## src/rtl/timer_pkg.sv

```systemverilog
// Shared state encodings, default timing parameters and the digit check
// used by the countdown timer controller.
package timer_pkg;

    localparam int unsigned TICK_DIV_DEFAULT    = 50_000_000;
    localparam int unsigned ALARM_TICKS_DEFAULT = 5;

    typedef enum logic [2:0] {
        ST_IDLE    = 3'd0,
        ST_LOAD    = 3'd1,
        ST_RUN     = 3'd2,
        ST_PAUSE   = 3'd3,
        ST_EXPIRED = 3'd4
    } timer_state_e;

    function automatic logic digits_valid(input logic [3:0] tens, input logic [3:0] ones);
        return (tens <= 4'd9) && (ones <= 4'd9);
    endfunction

endpackage

```

## src/rtl/button_edge.sv

```systemverilog
// Rising-edge detector for one button level.
// The detector only arms once the button has been seen released after reset.
module button_edge (
    input  logic clock,
    input  logic reset,
    input  logic button,
    output logic rise
);

    logic prev;
    logic armed;

    // A button already held when reset is released must not count as a press.
    always_ff @(posedge clock or negedge reset) begin
        if (!reset) begin
            prev  <= 1'b0;
            armed <= 1'b0;
        end else begin
            prev  <= button;
            armed <= armed | ~button;
        end
    end

    assign rise = button & ~prev & armed;

endmodule

```

## src/rtl/timer_controller.sv

```systemverilog
// Control FSM for a two-digit BCD countdown timer: button handling,
// one-second prescaler, load/decrement strobes and the expiry alarm.
module timer_controller
    import timer_pkg::*;
#(
    parameter int unsigned TICK_DIV    = TICK_DIV_DEFAULT,
    parameter int unsigned ALARM_TICKS = ALARM_TICKS_DEFAULT
) (
    input  logic       clock,
    input  logic       reset,
    input  logic       reconfigure,
    input  logic       start,
    input  logic       pause,
    input  logic [3:0] tens_time,
    input  logic [3:0] ones_time,
    input  logic       zero_reached,
    output logic       load_pulse,
    output logic       dec_pulse,
    output logic       alarm,
    output logic [2:0] state_out,
    output logic       config_error
);

    localparam int unsigned PW         = $clog2(TICK_DIV);
    localparam logic [PW-1:0] PRESC_LAST = PW'(TICK_DIV - 1);
    localparam logic [3:0]    ALARM_LAST = 4'(ALARM_TICKS - 1);

    timer_state_e  state;
    logic [PW-1:0] presc;
    logic [3:0]    alarm_cnt;

    logic rec_ev;
    logic pause_ev;
    logic start_ev;
    logic cfg_ok;
    logic pause_go;
    logic start_go;
    logic wrap;

    button_edge u_rec_edge (
        .clock  (clock),
        .reset  (reset),
        .button (reconfigure),
        .rise   (rec_ev)
    );

    button_edge u_pause_edge (
        .clock  (clock),
        .reset  (reset),
        .button (pause),
        .rise   (pause_ev)
    );

    button_edge u_start_edge (
        .clock  (clock),
        .reset  (reset),
        .button (start),
        .rise   (start_ev)
    );

    // Reconfigure outranks pause, which outranks start; a rejected
    // reconfigure still masks the lower-priority events of that cycle.
    assign cfg_ok   = digits_valid(tens_time, ones_time);
    assign pause_go = pause_ev & ~rec_ev;
    assign start_go = start_ev & ~rec_ev & ~pause_ev;
    assign wrap     = (presc == PRESC_LAST);

    assign state_out = state;

    always_ff @(posedge clock or negedge reset) begin
        if (!reset) begin
            state        <= ST_IDLE;
            presc        <= '0;
            alarm_cnt    <= '0;
            load_pulse   <= 1'b0;
            dec_pulse    <= 1'b0;
            alarm        <= 1'b0;
            config_error <= 1'b0;
        end else begin
            load_pulse <= 1'b0;
            dec_pulse  <= 1'b0;
            if (rec_ev && cfg_ok) begin
                state        <= ST_LOAD;
                load_pulse   <= 1'b1;
                config_error <= 1'b0;
                alarm        <= 1'b0;
                presc        <= '0;
                alarm_cnt    <= '0;
            end else begin
                if (rec_ev) begin
                    config_error <= 1'b1;
                end
                case (state)
                    ST_LOAD: begin
                        state <= ST_IDLE;
                    end
                    ST_IDLE: begin
                        if (start_go && !zero_reached) begin
                            state <= ST_RUN;
                            presc <= '0;
                        end
                    end
                    ST_RUN: begin
                        // Expiry wins over a coinciding wrap: no strobe for it.
                        if (zero_reached) begin
                            state     <= ST_EXPIRED;
                            presc     <= '0;
                            alarm_cnt <= '0;
                            alarm     <= 1'b1;
                        end else if (pause_go) begin
                            state <= ST_PAUSE;
                        end else if (wrap) begin
                            presc     <= '0;
                            dec_pulse <= 1'b1;
                        end else begin
                            presc <= presc + 1'b1;
                        end
                    end
                    ST_PAUSE: begin
                        if (start_go) begin
                            state <= ST_RUN;
                        end
                    end
                    ST_EXPIRED: begin
                        if (wrap) begin
                            presc <= '0;
                            if (alarm_cnt == ALARM_LAST) begin
                                state     <= ST_IDLE;
                                alarm     <= 1'b0;
                                alarm_cnt <= '0;
                            end else begin
                                alarm_cnt <= alarm_cnt + 4'd1;
                            end
                        end else begin
                            presc <= presc + 1'b1;
                        end
                    end
                    default: begin
                        state <= ST_IDLE;
                    end
                endcase
            end
        end
    end

endmodule

```

## config.mk

```make
export PLATFORM = asap7
export DESIGN_NAME = timer_controller
export DESIGN_NICKNAME = d
export VERILOG_FILES = /design/src/rtl/timer_pkg.sv /design/src/rtl/button_edge.sv /design/src/rtl/timer_controller.sv
export SDC_FILE = /design/constraint.sdc
export NUM_CORES = 1
export LEC_CHECK = 0
export BUFFER_PORTS_ARGS = -buffer_cell BUFx4_ASAP7_75t_R
export CAP_MARGIN = 20
export CORE_ASPECT_RATIO = 0.6
export CORE_MARGIN = 1.2
export CORE_UTILIZATION = 35
export CORNER = BC
export CTS_BUF_LIST = BUFx8_ASAP7_75t_R
export DETAILED_ROUTE_END_ITERATION = 8
export SLEW_MARGIN = 10
export SYNTH_ARGS = -nofsm -noshare
export SYNTH_HDL_FRONTEND = slang
export SYNTH_HIERARCHICAL = 1
export SYNTH_MINIMUM_KEEP_SIZE = 0
export SYNTH_SLANG_ARGS = --single-unit
```

## constraint.sdc

```tcl
# times in ps, capacitances in fF
create_clock -name clock -period 520 [get_ports clock]
set_clock_uncertainty 15 [all_clocks]
set_input_delay 0 -clock clock [delete_from_list [all_inputs] [get_ports clock]]
set_output_delay 0 -clock clock [all_outputs]
set_load 1 [all_outputs]
```

==> metrics, run 1 <==
outcome=finished, violations left; failing checks=negative hold slack; DP Wirelength=roughly 430 um; Yosys top cell area share=0.4688; clock root buffer=BUFx8; Layout area overhead=18.74%; WHS=-0.6455 ps; Multi-input gate area=16.01 um2; DRT iter0 DRCs=58; Hold Crit Class=in2async; sequential cell area=~16 um2; Final setup viols=0; synth warn=35; Critical Path AT=between 300 and 400 ps; synthesized flop and latch total=43; Filler cells=476; top post-synthesis cells by area=DFFASRHQNx1 (47%), OAI21x1 (9.1%), OA211x2 (6.7%); drt drc=0; antenna-violating nets left=0; initial core utilization=0.3594; Post-DP Area=38.94 um2; clock sinks=43; type of destination of the critical path=register; Cell Chain, Critical Path=INVx2, AND3x2, INVx1, OR3x1, INVx3, NOR2x1, BUFx3, OR3x1, AOI21x1; Post-Syn Area per Cell=0.1449 um2; cell repeated most along the worst path=OR3x1; vias in the first global route=2258; R2R Setup Slk=roughly 160 ps; final hold vios=2; design area=41.29 um2; Cells after Synth=240; Worst Reg-to-Reg Cells=9; Max-slew headroom=0.5360; Worst path max stage delay=roughly 62 ps; # rows=28; H-tree Lvls=2; RSZ-0062 raised after global routing=no; Slew @ Worst Pin=148.5 ps; Antenna diodes=0; Tcrit/Tclk final=0.6862; pwr dens=~7600 nW/um2; Biggest register=presc; slowest cell on the critical path=NOR2x1; Routed WL=631 um; Crit Path Class=reg2reg; worst setup path start=u_rec_edge/armed$_DFF_PN0_; clock latency at the later pin of the worst-skew pair=about 37 ps; DP Cell Count=342; synthesized area=around 35 um2; FF-to-FF End=presc[16]$_DFFE_PN0P_; GRT Overall Usage=0.05117; Worst Path Buf+Inv=4; Die H=10.12 um; fmax=2.802 GHz; Critical Path RT=528 ps; Unique masters post-synth=29; routed vias/inst=6.792; via count=2486; min cycle time layout=roughly 360 ps; width of the die=roughly 15 um; post-route insts no fill=around 370; gpl congestion=between 0.5 and 0.6; number of flip-flops in the largest register=26; die footprint=154.5 um2; Core Box Area=slightly below 100 um2; Max Root-Sink Buffers=2; Final TNS setup=0 ps; global-route wire length before repair=1026 um; Post-CTS Setup Repair Bufs=0; Startpoint Class=register; WL/cell=between 1.5 and 2 um; final-stage net count=323; final total power=311.9 uW; Pins Over Slew Limit=0; Reg-to-Reg Start=u_rec_edge/armed$_DFF_PN0_; pin count of the biggest net entering global routing=44; Max Fanout on Critical Path=25; delay-heaviest family, CP=simple AND/OR/NAND/NOR gates; P_leak=around 0.02 uW; num ports=21; port bufs=18; CTS tree=done; VDD IR-drop max=1838 uV; share of layout cells above drive strength 1=0.3000; First-pass DRT Iterations=3; CTS buffer count=5; CTS clk-pin slew, worst paths=roughly 14 ps; GRT Residual Overflow=0; largest area contributor in the netlist=DFFASRHQNx1; Seq/Total Area, Yosys=0.4688; Max Cap Violations=0
## placed cells by master, fill, tap and decap left out
master / Yosys / final
BUFx2: 1 / 16
AO21x1: 13 / 13
OAI22x1: 1 / 1
TIEHIx1: 4 / 43
OR4x2: 1 / 1
NOR2x1: 6 / 6
OR4x1: 13 / 13
OR2x2: 9 / 9
AOI21x1: 3 / 3
INVx2: 3 / 4
NAND2x1: 11 / 11
AND4x2: 1 / 1
BUFx8: 0 / 6
OA21x2: 4 / 4
AND4x1: 5 / 5
OA31x2: 1 / 1
INVx3: 2 / 3
OA211x2: 20 / 20
OR3x1: 16 / 16
AND3x2: 5 / 5
AND5x1: 2 / 2
AOI211x1: 1 / 1
DFFASRHQNx1: 43 / 43
OAI21x1: 27 / 27
BUFx3: 9 / 1
AND3x1: 9 / 9
INVx1: 20 / 20
OR5x1: 4 / 4
AND2x2: 4 / 4
BUFx4: 0 / 18
## cell usage after synthesis
master        n
OR4x1        13
AND5x1        2
NOR2x1        6
AO21x1       13
OR4x2         1
BUFx4f        2
NAND2x1      11
AND4x1        5
AND2x2        4
OAI22x1       1
BUFx2         1
AOI21x1       3
DFFASRHQNx1  43
TIEHIx1       4
OA31x2        1
INVx2         3
AND3x1        9
AND3x2        5
INVx3         2
INVx1        20
OA21x2        4
AND4x2        1
AOI211x1      1
OA211x2      20
OR5x1         4
OR3x1        16
OR2x2         9
BUFx3         9
OAI21x1      27
## worst max path at each step
stage / to / slack (ps) / cells past startpoint
after floorplan: presc[25]$_DFFE_PN0P_ / 277 / 6
after global placement: presc[16]$_DFFE_PN0P_ / 176 / 9
after detailed placement: presc[16]$_DFFE_PN0P_ / 173 / 9
after CTS: presc[16]$_DFFE_PN0P_ / 170 / 9
after global routing: presc[16]$_DFFE_PN0P_ / 153 / 9
final: presc[16]$_DFFE_PN0P_ / 163 / 9
## logic make-up (layout without fill, tap and decap cells)
kind of cell           count (synthesis)  after routing  synth area share
flip-flops                            43             43            0.4688
AO/OA/AOI/OAI                         70             70            0.2277
AND/OR/NAND/NOR                       86             86            0.2327
other                                  4             43          0.005031
buffers and inverters                 37             68           0.06583
## worst register-to-register path, stage delays in order, from the launching register on
cell and delay (ps):
DFFASRHQNx1 48, INVx2 7, AND3x2 24, INVx1 12, OR3x1 43, INVx3 22, NOR2x1 63, BUFx3 56
OR3x1 42, AOI21x1 10
## final cells by class
class | instances | area share
multi-input combinational | 156 | 0.3877
timing repair buffer | 35 | 0.07486
tie | 43 | 0.04555
inverter | 25 | 0.02895
tap | 56 | 0.03955
clock inverter | 2 | 0.003178
clock buffer | 6 | 0.02542
sequential | 43 | 0.3948
## report_power, final
group / switching, uW / internal, uW
Clock: 44.8 / 53.8
Sequential: 9.91 / 91.5
Combinational: 70.3 / 41.5
Total: 125 / 187
## metrics by stage
| stage | utilization | setup WS [ps] |
|---|---|---|
| 3_5_place_dp | 0.4025 | 173.1 |
| 3_3_place_gp | 0.4025 | 175.9 |
| 4_1_cts | 0.4268 | 169.7 |
| 2_1_floorplan | - | 276.9 |
| 6_report | 0.4268 | 163.2 |
| 5_1_grt | 0.4268 | 152.8 |
## repair_timing
action / 4_1_cts / 5_1_grt
hold buffers: 16 / 0
endpoints found under the hold margin: 53 / 0
setup endpoints to repair: 0 / 0
resized for setup: 0 / 0
## per-layer routing
layer  vias up  global-route usage  routed length [um]
M1         954                   -                   -
M2        1417              0.1341                 301
M3          95             0.08675                 266
M4          20             0.01780                  44
M5           0             0.01224                  19
M6           0                   0                   0
M7           -                   0                   0
Power figures use the tool's default switching activity.
==> run 2: changes to the inputs <==
clock period = 291 ps   (was 520 ps; I/O delays follow)
==> run 2 against run 1 <==
Net effect:
- critical path type unchanged
- worst hold slack worse by 4.7 ps
- highest routed layer unchanged
- via count is 1.2% higher
- sequential power is 76% higher
- combinational power is 110% higher
- cell count is 3.3% higher
- global-route usage is 0.13 points higher
- setup slack worse by 150 ps
- the flow still finishes with violations (negative hold slack)
- non-clock buffer count is 12 higher
- largest power group unchanged
- wire length is 0.16% lower
- power is 87% higher
- register-to-register slack worse by 150 ps
==> metrics, run 2 (synthesis results as in run 1) <==
final-stage net count=335 (+3.7%); cell repeated most along the worst path=AND3x2; Crit Path Class=reg2reg; Routed WL=630 um (-0.16%); Max Fanout on Critical Path=49 (+96%); H-tree Lvls=2 (unchanged); VDD IR-drop max=3944 uV (+110%); number of flip-flops in the largest register=26 (unchanged); WHS=-5.393 ps (-4.748 ps); slowest cell on the critical path=DFFASRHQNx1; min cycle time layout=281.7 ps (-75.17 ps); Filler cells=506 (+6.3%); Max Cap Violations=0 (unchanged); First-pass DRT Iterations=4 (+1); DRT iter0 DRCs=84 (+45%); die footprint=154.5 um2 (unchanged); worst setup path start=u_rec_edge/armed$_DFF_PN0_; vias in the first global route=2163 (-4.2%); Pins Over Slew Limit=0 (unchanged); Startpoint Class=register; Multi-input gate area=16.02 um2 (about the same); clock latency at the later pin of the worst-skew pair=38 ps (about the same); pwr dens=13660 nW/um2 (+81%); Final setup viols=0 (unchanged); Final TNS setup=0 ps (unchanged); Antenna diodes=0 (unchanged); Max Root-Sink Buffers=2 (unchanged); RSZ-0062 raised after global routing=no; GRT Residual Overflow=0 (unchanged); global-route wire length before repair=1041 um (+1.5%); most frequent cells in the layout=DFFASRHQNx1 (43), TIEHIx1 (43), OAI21x1 (27), BUFx2 (21); Hold Crit Class=in2async; Critical Path AT=300 ps (-65 ps); WL/cell=1.667 um (-3.3%); sequential cell area=16.30 um2 (unchanged); P_leak=0.02143 uW (+7.7%); Core Box Area=96.75 um2 (unchanged); final hold vios=3 (+1); drt drc=0 (unchanged); Reg-to-Reg Start=u_rec_edge/armed$_DFF_PN0_; Worst Setup EP=presc[25]$_DFFE_PN0P_; share of layout cells above drive strength 1=0.3292 (+0.02919); fmax=3.550 GHz (+27%); R2R Setup Slk=9 ps (-154 ps); Die H=10.12 um (unchanged); port bufs=18 (unchanged); Worst path max stage delay=46 ps (-16 ps); Max-slew headroom=0.5278 (-0.008127); Layout area overhead=22.60%; pin count of the biggest net entering global routing=50 (+14%); Cell Chain, Critical Path=INVx2, AND3x2, INVx1, OR3x2, BUFx2, INVx3, NOR2x1, BUFx24, OR5x1, AND3x2; type of destination of the critical path=register; antenna-violating nets left=0 (unchanged); clock root buffer=BUFx8; routed vias/inst=6.656 (-2.0%); gpl congestion=0.5390 (-0.48%); outcome=finished, violations left; final total power=582.2 uW (+87%); GRT Overall Usage=0.05246 (+0.001294); CTS clk-pin slew, worst paths=14 ps (about the same); clock sinks=43 (unchanged); # rows=28 (unchanged); Slew @ Worst Pin=151.1 ps (+2.601 ps); DP Cell Count=348 (+1.8%); width of the die=15.27 um (unchanged); via count=2516 (+1.2%); DP Wirelength=451.9 um (+4.2%); failing checks=negative hold slack; Worst Reg-to-Reg Cells=10 (+1); CTS tree=done; Tcrit/Tclk final=0.9679 (+0.2817); FF-to-FF End=presc[25]$_DFFE_PN0P_; Critical Path RT=309 ps (-218 ps); post-route insts no fill=378 (+3.3%); num ports=21 (unchanged); initial core utilization=0.3594 (unchanged); CTS buffer count=5 (unchanged); Biggest register=presc
[run 2: how the worst min path moves through the flow]
stage,to,slack (ps),depth (start not counted)
global route,presc[20]$_DFFE_PN0P_,-0.9,3
floorplan,alarm$_DFFE_PN0P_,-32,0
CTS,u_rec_edge/prev$_DFF_PN0_,0.03,5
detailed placement,u_rec_edge/prev$_DFF_PN0_,-7,1
global placement,u_pause_edge/prev$_DFF_PN0_,-7,1
finish,presc[20]$_DFFE_PN0P_,-5,3
[run 2: through the flow]
step	utilization	area [um2]	setup WS, ps	hold WS [ps]
2_1_floorplan	-	36.48	47.94	-31.90
6_report	0.4406	42.63	9.330	-5.393
4_1_cts	0.4388	42.46	22.82	0.02610
5_1_grt	0.4406	42.63	11.31	-0.9388
3_3_place_gp	0.4115	39.82	36.49	-7.374
3_5_place_dp	0.4115	39.82	35.45	-7.327
[run 2: per-layer routing]
| metal | track usage | part of all wire | routed length, um |
|---|---|---|---|
| M2 | 0.1416 | 0.49 | 306 |
| M3 | 0.08552 | 0.42 | 265 |
| M4 | 0.01831 | 0.067 | 42 |
| M5 | 0.01224 | 0.025 | 16 |
| M6 | 0 | 0 | 0 |
| M7 | 0 | 0 | 0 |
[run 2: layout make-up]
| class | count | share of cell area |
|---|---|---|
| Clock inverter | 2 | 0.003078 |
| Timing Repair Buffer | 47 | 0.1036 |
| Tap cell | 56 | 0.03830 |
| Tie cell | 43 | 0.04412 |
| Inverter | 25 | 0.02804 |
| Multi-Input combinational cell | 156 | 0.3759 |
| Sequential cell | 43 | 0.3824 |
| Clock buffer | 6 | 0.02462 |
[run 2: worst max-delay path: cells and delay by family, from the launching register on]
| kind | cells | cell delay (ps) |
|---|---|---|
| buf+inv | 5 | 74 |
| flops | 1 | 46 |
| simple gates | 5 | 122 |
[run 2: power by group]
part / switching [uW] / leakage [uW] / total, uW / internal, uW
registers: 14.1 / 0.00453 / 178 / 164
logic: 133 / 0.0159 / 230 / 96.8
clock network: 78.8 / 0.000995 / 175 / 96.1
total: 226 / 0.0214 / 582 / 357
[run 2: repair_timing]
item	CTS	global route
endpoints found under the hold margin	54	1
setup buffers	0	1
gates resized for setup	0	1
hold buffers	20	1
setup endpoints to repair	0	10
==> run 3: changes to the inputs <==
BUFFER_PORTS_ARGS = default   (was -buffer_cell BUFx4_ASAP7_75t_R)
DONT_BUFFER_PORTS = 1   (was default)
==> run 3 against run 2 <==
Net effect:
- the run still ends with negative hold slack unresolved
- die area did not move
- register-to-register slack about the same
- cell count is 2.6% lower
- core utilization fell by 1.6 points
- combinational power decreased by 16%
- sequential share of layout area grew 1.5 points
- critical path depth decreased by 1
- non-clock buffer count decreased by 9
- design area down 3.7%
==> metrics, run 3 (synthesis results as in run 1) <==
Hold Crit Class=in2async; DRT iter0 DRCs=89 (+6.0%); First-pass DRT Iterations=4 (unchanged); clock root buffer=BUFx8; global-route wire length before repair=1019 um (-2.1%); Hold Buf Count CTS=32 (+60%); initial core utilization=0.3594 (unchanged); final hold vios=14 (+11); WHS=-2.338 ps (+3.055 ps); type of destination of the critical path=register; Crit Path Class=reg2reg; Critical Path AT=289 ps (-11 ps); Reg-to-Reg Start=u_rec_edge/armed$_DFF_PN0_; routed vias/inst=6.668 (+0.19%); Startpoint Class=register; clock group share of total power=0.308 (+0.008); CTS clk-pin slew, worst paths=14 ps (about the same); CTS tree=done; Worst path max stage delay=48 ps (+3 ps); Core Box Area=96.75 um2 (unchanged); Tcrit/Tclk final=0.9674 (about the same); fmax=3.552 GHz (about the same); final total power=539.9 uW (-7.3%); Max Fanout on Critical Path=49 (unchanged); via count=2454 (-2.5%); CTS resizes=0 (unchanged); Max Root-Sink Buffers=2 (unchanged); port bufs=0 (-18); H-tree Lvls=2 (unchanged); worst setup path start=u_rec_edge/armed$_DFF_PN0_; M3 routed WL=259 um (-2.3%); M2 wire length=297 um (-2.9%); Comb power frac=0.357 (-0.037); number of flip-flops in the largest register=26 (unchanged); VDD IR-drop max=3495 uV (-11%); # rows=28 (unchanged); Worst Reg-to-Reg Cells=9 (-1); pwr dens=13160 nW/um2 (-3.7%); die footprint=154.5 um2 (unchanged); R2R Setup Slk=9 ps (about the same); Final setup viols=0 (unchanged); pin count of the biggest net entering global routing=50 (unchanged); Routed M4 length=35 um (-17%); sw frac=0.3969 (+0.009227); gpl congestion=0.5395 (about the same); Layout area overhead=18.03%; Final TNS setup=0 ps (unchanged); vias in the first global route=2197 (+1.6%); delay-heaviest family, CP=simple AND/OR/NAND/NOR gates; cell repeated most along the worst path=OR3x1; Worst Path Buf+Inv=4 (-1); width of the die=15.27 um (unchanged); Critical Path RT=298 ps (-11 ps); sequential share of power=0.335 (+0.030); Antenna diodes=0 (unchanged); most frequent cells in the layout=DFFASRHQNx1 (43), TIEHIx1 (43), BUFx2 (32), OAI21x1 (27); Max Cap Violations=0 (unchanged); Pins Over Slew Limit=0 (unchanged); failing checks=negative hold slack; outcome=finished, violations left; final-stage net count=326 (-2.7%); slowest cell on the critical path=DFFASRHQNx1; FF-to-FF End=presc[16]$_DFFE_PN0P_; share of layout cells above drive strength 1=0.3045 (-0.02471); clock latency at the later pin of the worst-skew pair=37 ps (about the same); WL/cell=1.666 um (about the same); antenna-violating nets left=0 (unchanged); internal cell power=325.6 uW (-8.7%); GRT Residual Overflow=0 (unchanged); num ports=21 (unchanged); clock sinks=43 (unchanged); drt drc=0 (unchanged); P_sw=214.3 uW (-5.1%); DP Wirelength=420.9 um (-6.9%); Cell Chain, Critical Path=INVx2, AND3x2, INVx1, OR3x1, INVx3, NOR2x1, BUFx6f, OR3x1, AOI21x1; Max-slew headroom=0.5558 (+0.02794); Routed WL=613 um (-2.7%); Post-CTS Setup Repair Bufs=0 (unchanged); GRT Overall Usage=0.05093 (-0.001528); Die H=10.12 um (unchanged); Slew @ Worst Pin=142.2 ps (-8.942 ps); min cycle time layout=281.5 ps (-0.1607 ps); Biggest register=presc; CTS buffer count=5 (unchanged); Filler cells=487 (-3.8%); P_leak=0.01994 uW (-7.0%); RSZ-0062 raised after global routing=no
[run 3: cell count changes in the layout (fill, tap and decap cells not counted)]
cell / change
OR3x2: -1
BUFx2: +11
OR3x1: +1
INVx3: -1
BUFx3: -2
BUFx24: -1
BUFx6f: +1
BUFx4: -18
[run 3: metal layers]
metal	up-vias	part of all wire	global-route usage
M7	-	0	0
M6	0	0	0
M5	0	0.033	0.01335
M4	18	0.057	0.01548
M3	83	0.42	0.08655
M2	1394	0.48	0.1343
M1	959	-	-
[run 3: final cells by class]
| type | instances | area, um2 | area share |
|---|---|---|---|
| flip-flops and latches | 43 | 16.30 | 0.3972 |
| tie cells | 43 | 1.881 | 0.04583 |
| multi-input cells | 156 | 16.01 | 0.3901 |
| clock inverters | 1 | 0.05832 | 0.001421 |
| repair buffers | 38 | 2.916 | 0.07105 |
| inverters | 25 | 1.196 | 0.02913 |
| well taps | 56 | 1.633 | 0.03979 |
| clock buffers | 6 | 1.050 | 0.02558 |
[run 3: power by group through the flow]
| stage | Sequential [uW] | Combinational [uW] | Clock, uW |
|---|---|---|---|
| floorplan | 182 | 179 | 0 |
| global placement | 184 | 178 | 0 |
| detailed placement | 184 | 179 | 0 |
| CTS | 181 | 194 | 170 |
| global route | 182 | 203 | 176 |
| finish | 181 | 193 | 167 |
[run 3: metrics by stage]
step,cells,util,setup WS (ps),area (um2)
finish,368,0.4242,9.491,41.04
global route,368,0.4242,1.493,41.04
CTS,368,0.4242,15.07,41.04
detailed placement,329,0.3886,17.30,37.60
global placement,329,0.3886,20.77,37.60
floorplan,279,-,47.94,36.48
[run 3: tightest hold or removal path, delay by kind of cell]
kind	cells	cell delay, ps
buffers and inverters	3	78
[run 3: worst max-delay path by stage]
stage / cells past startpoint / slack (ps) / to
6_report: 9 / 9 / presc[16]$_DFFE_PN0P_
2_1_floorplan: 6 / 48 / presc[25]$_DFFE_PN0P_
3_5_place_dp: 9 / 17 / presc[25]$_DFFE_PN0P_
5_1_grt: 9 / 1 / presc[16]$_DFFE_PN0P_
4_1_cts: 9 / 15 / presc[25]$_DFFE_PN0P_
3_3_place_gp: 9 / 21 / presc[25]$_DFFE_PN0P_
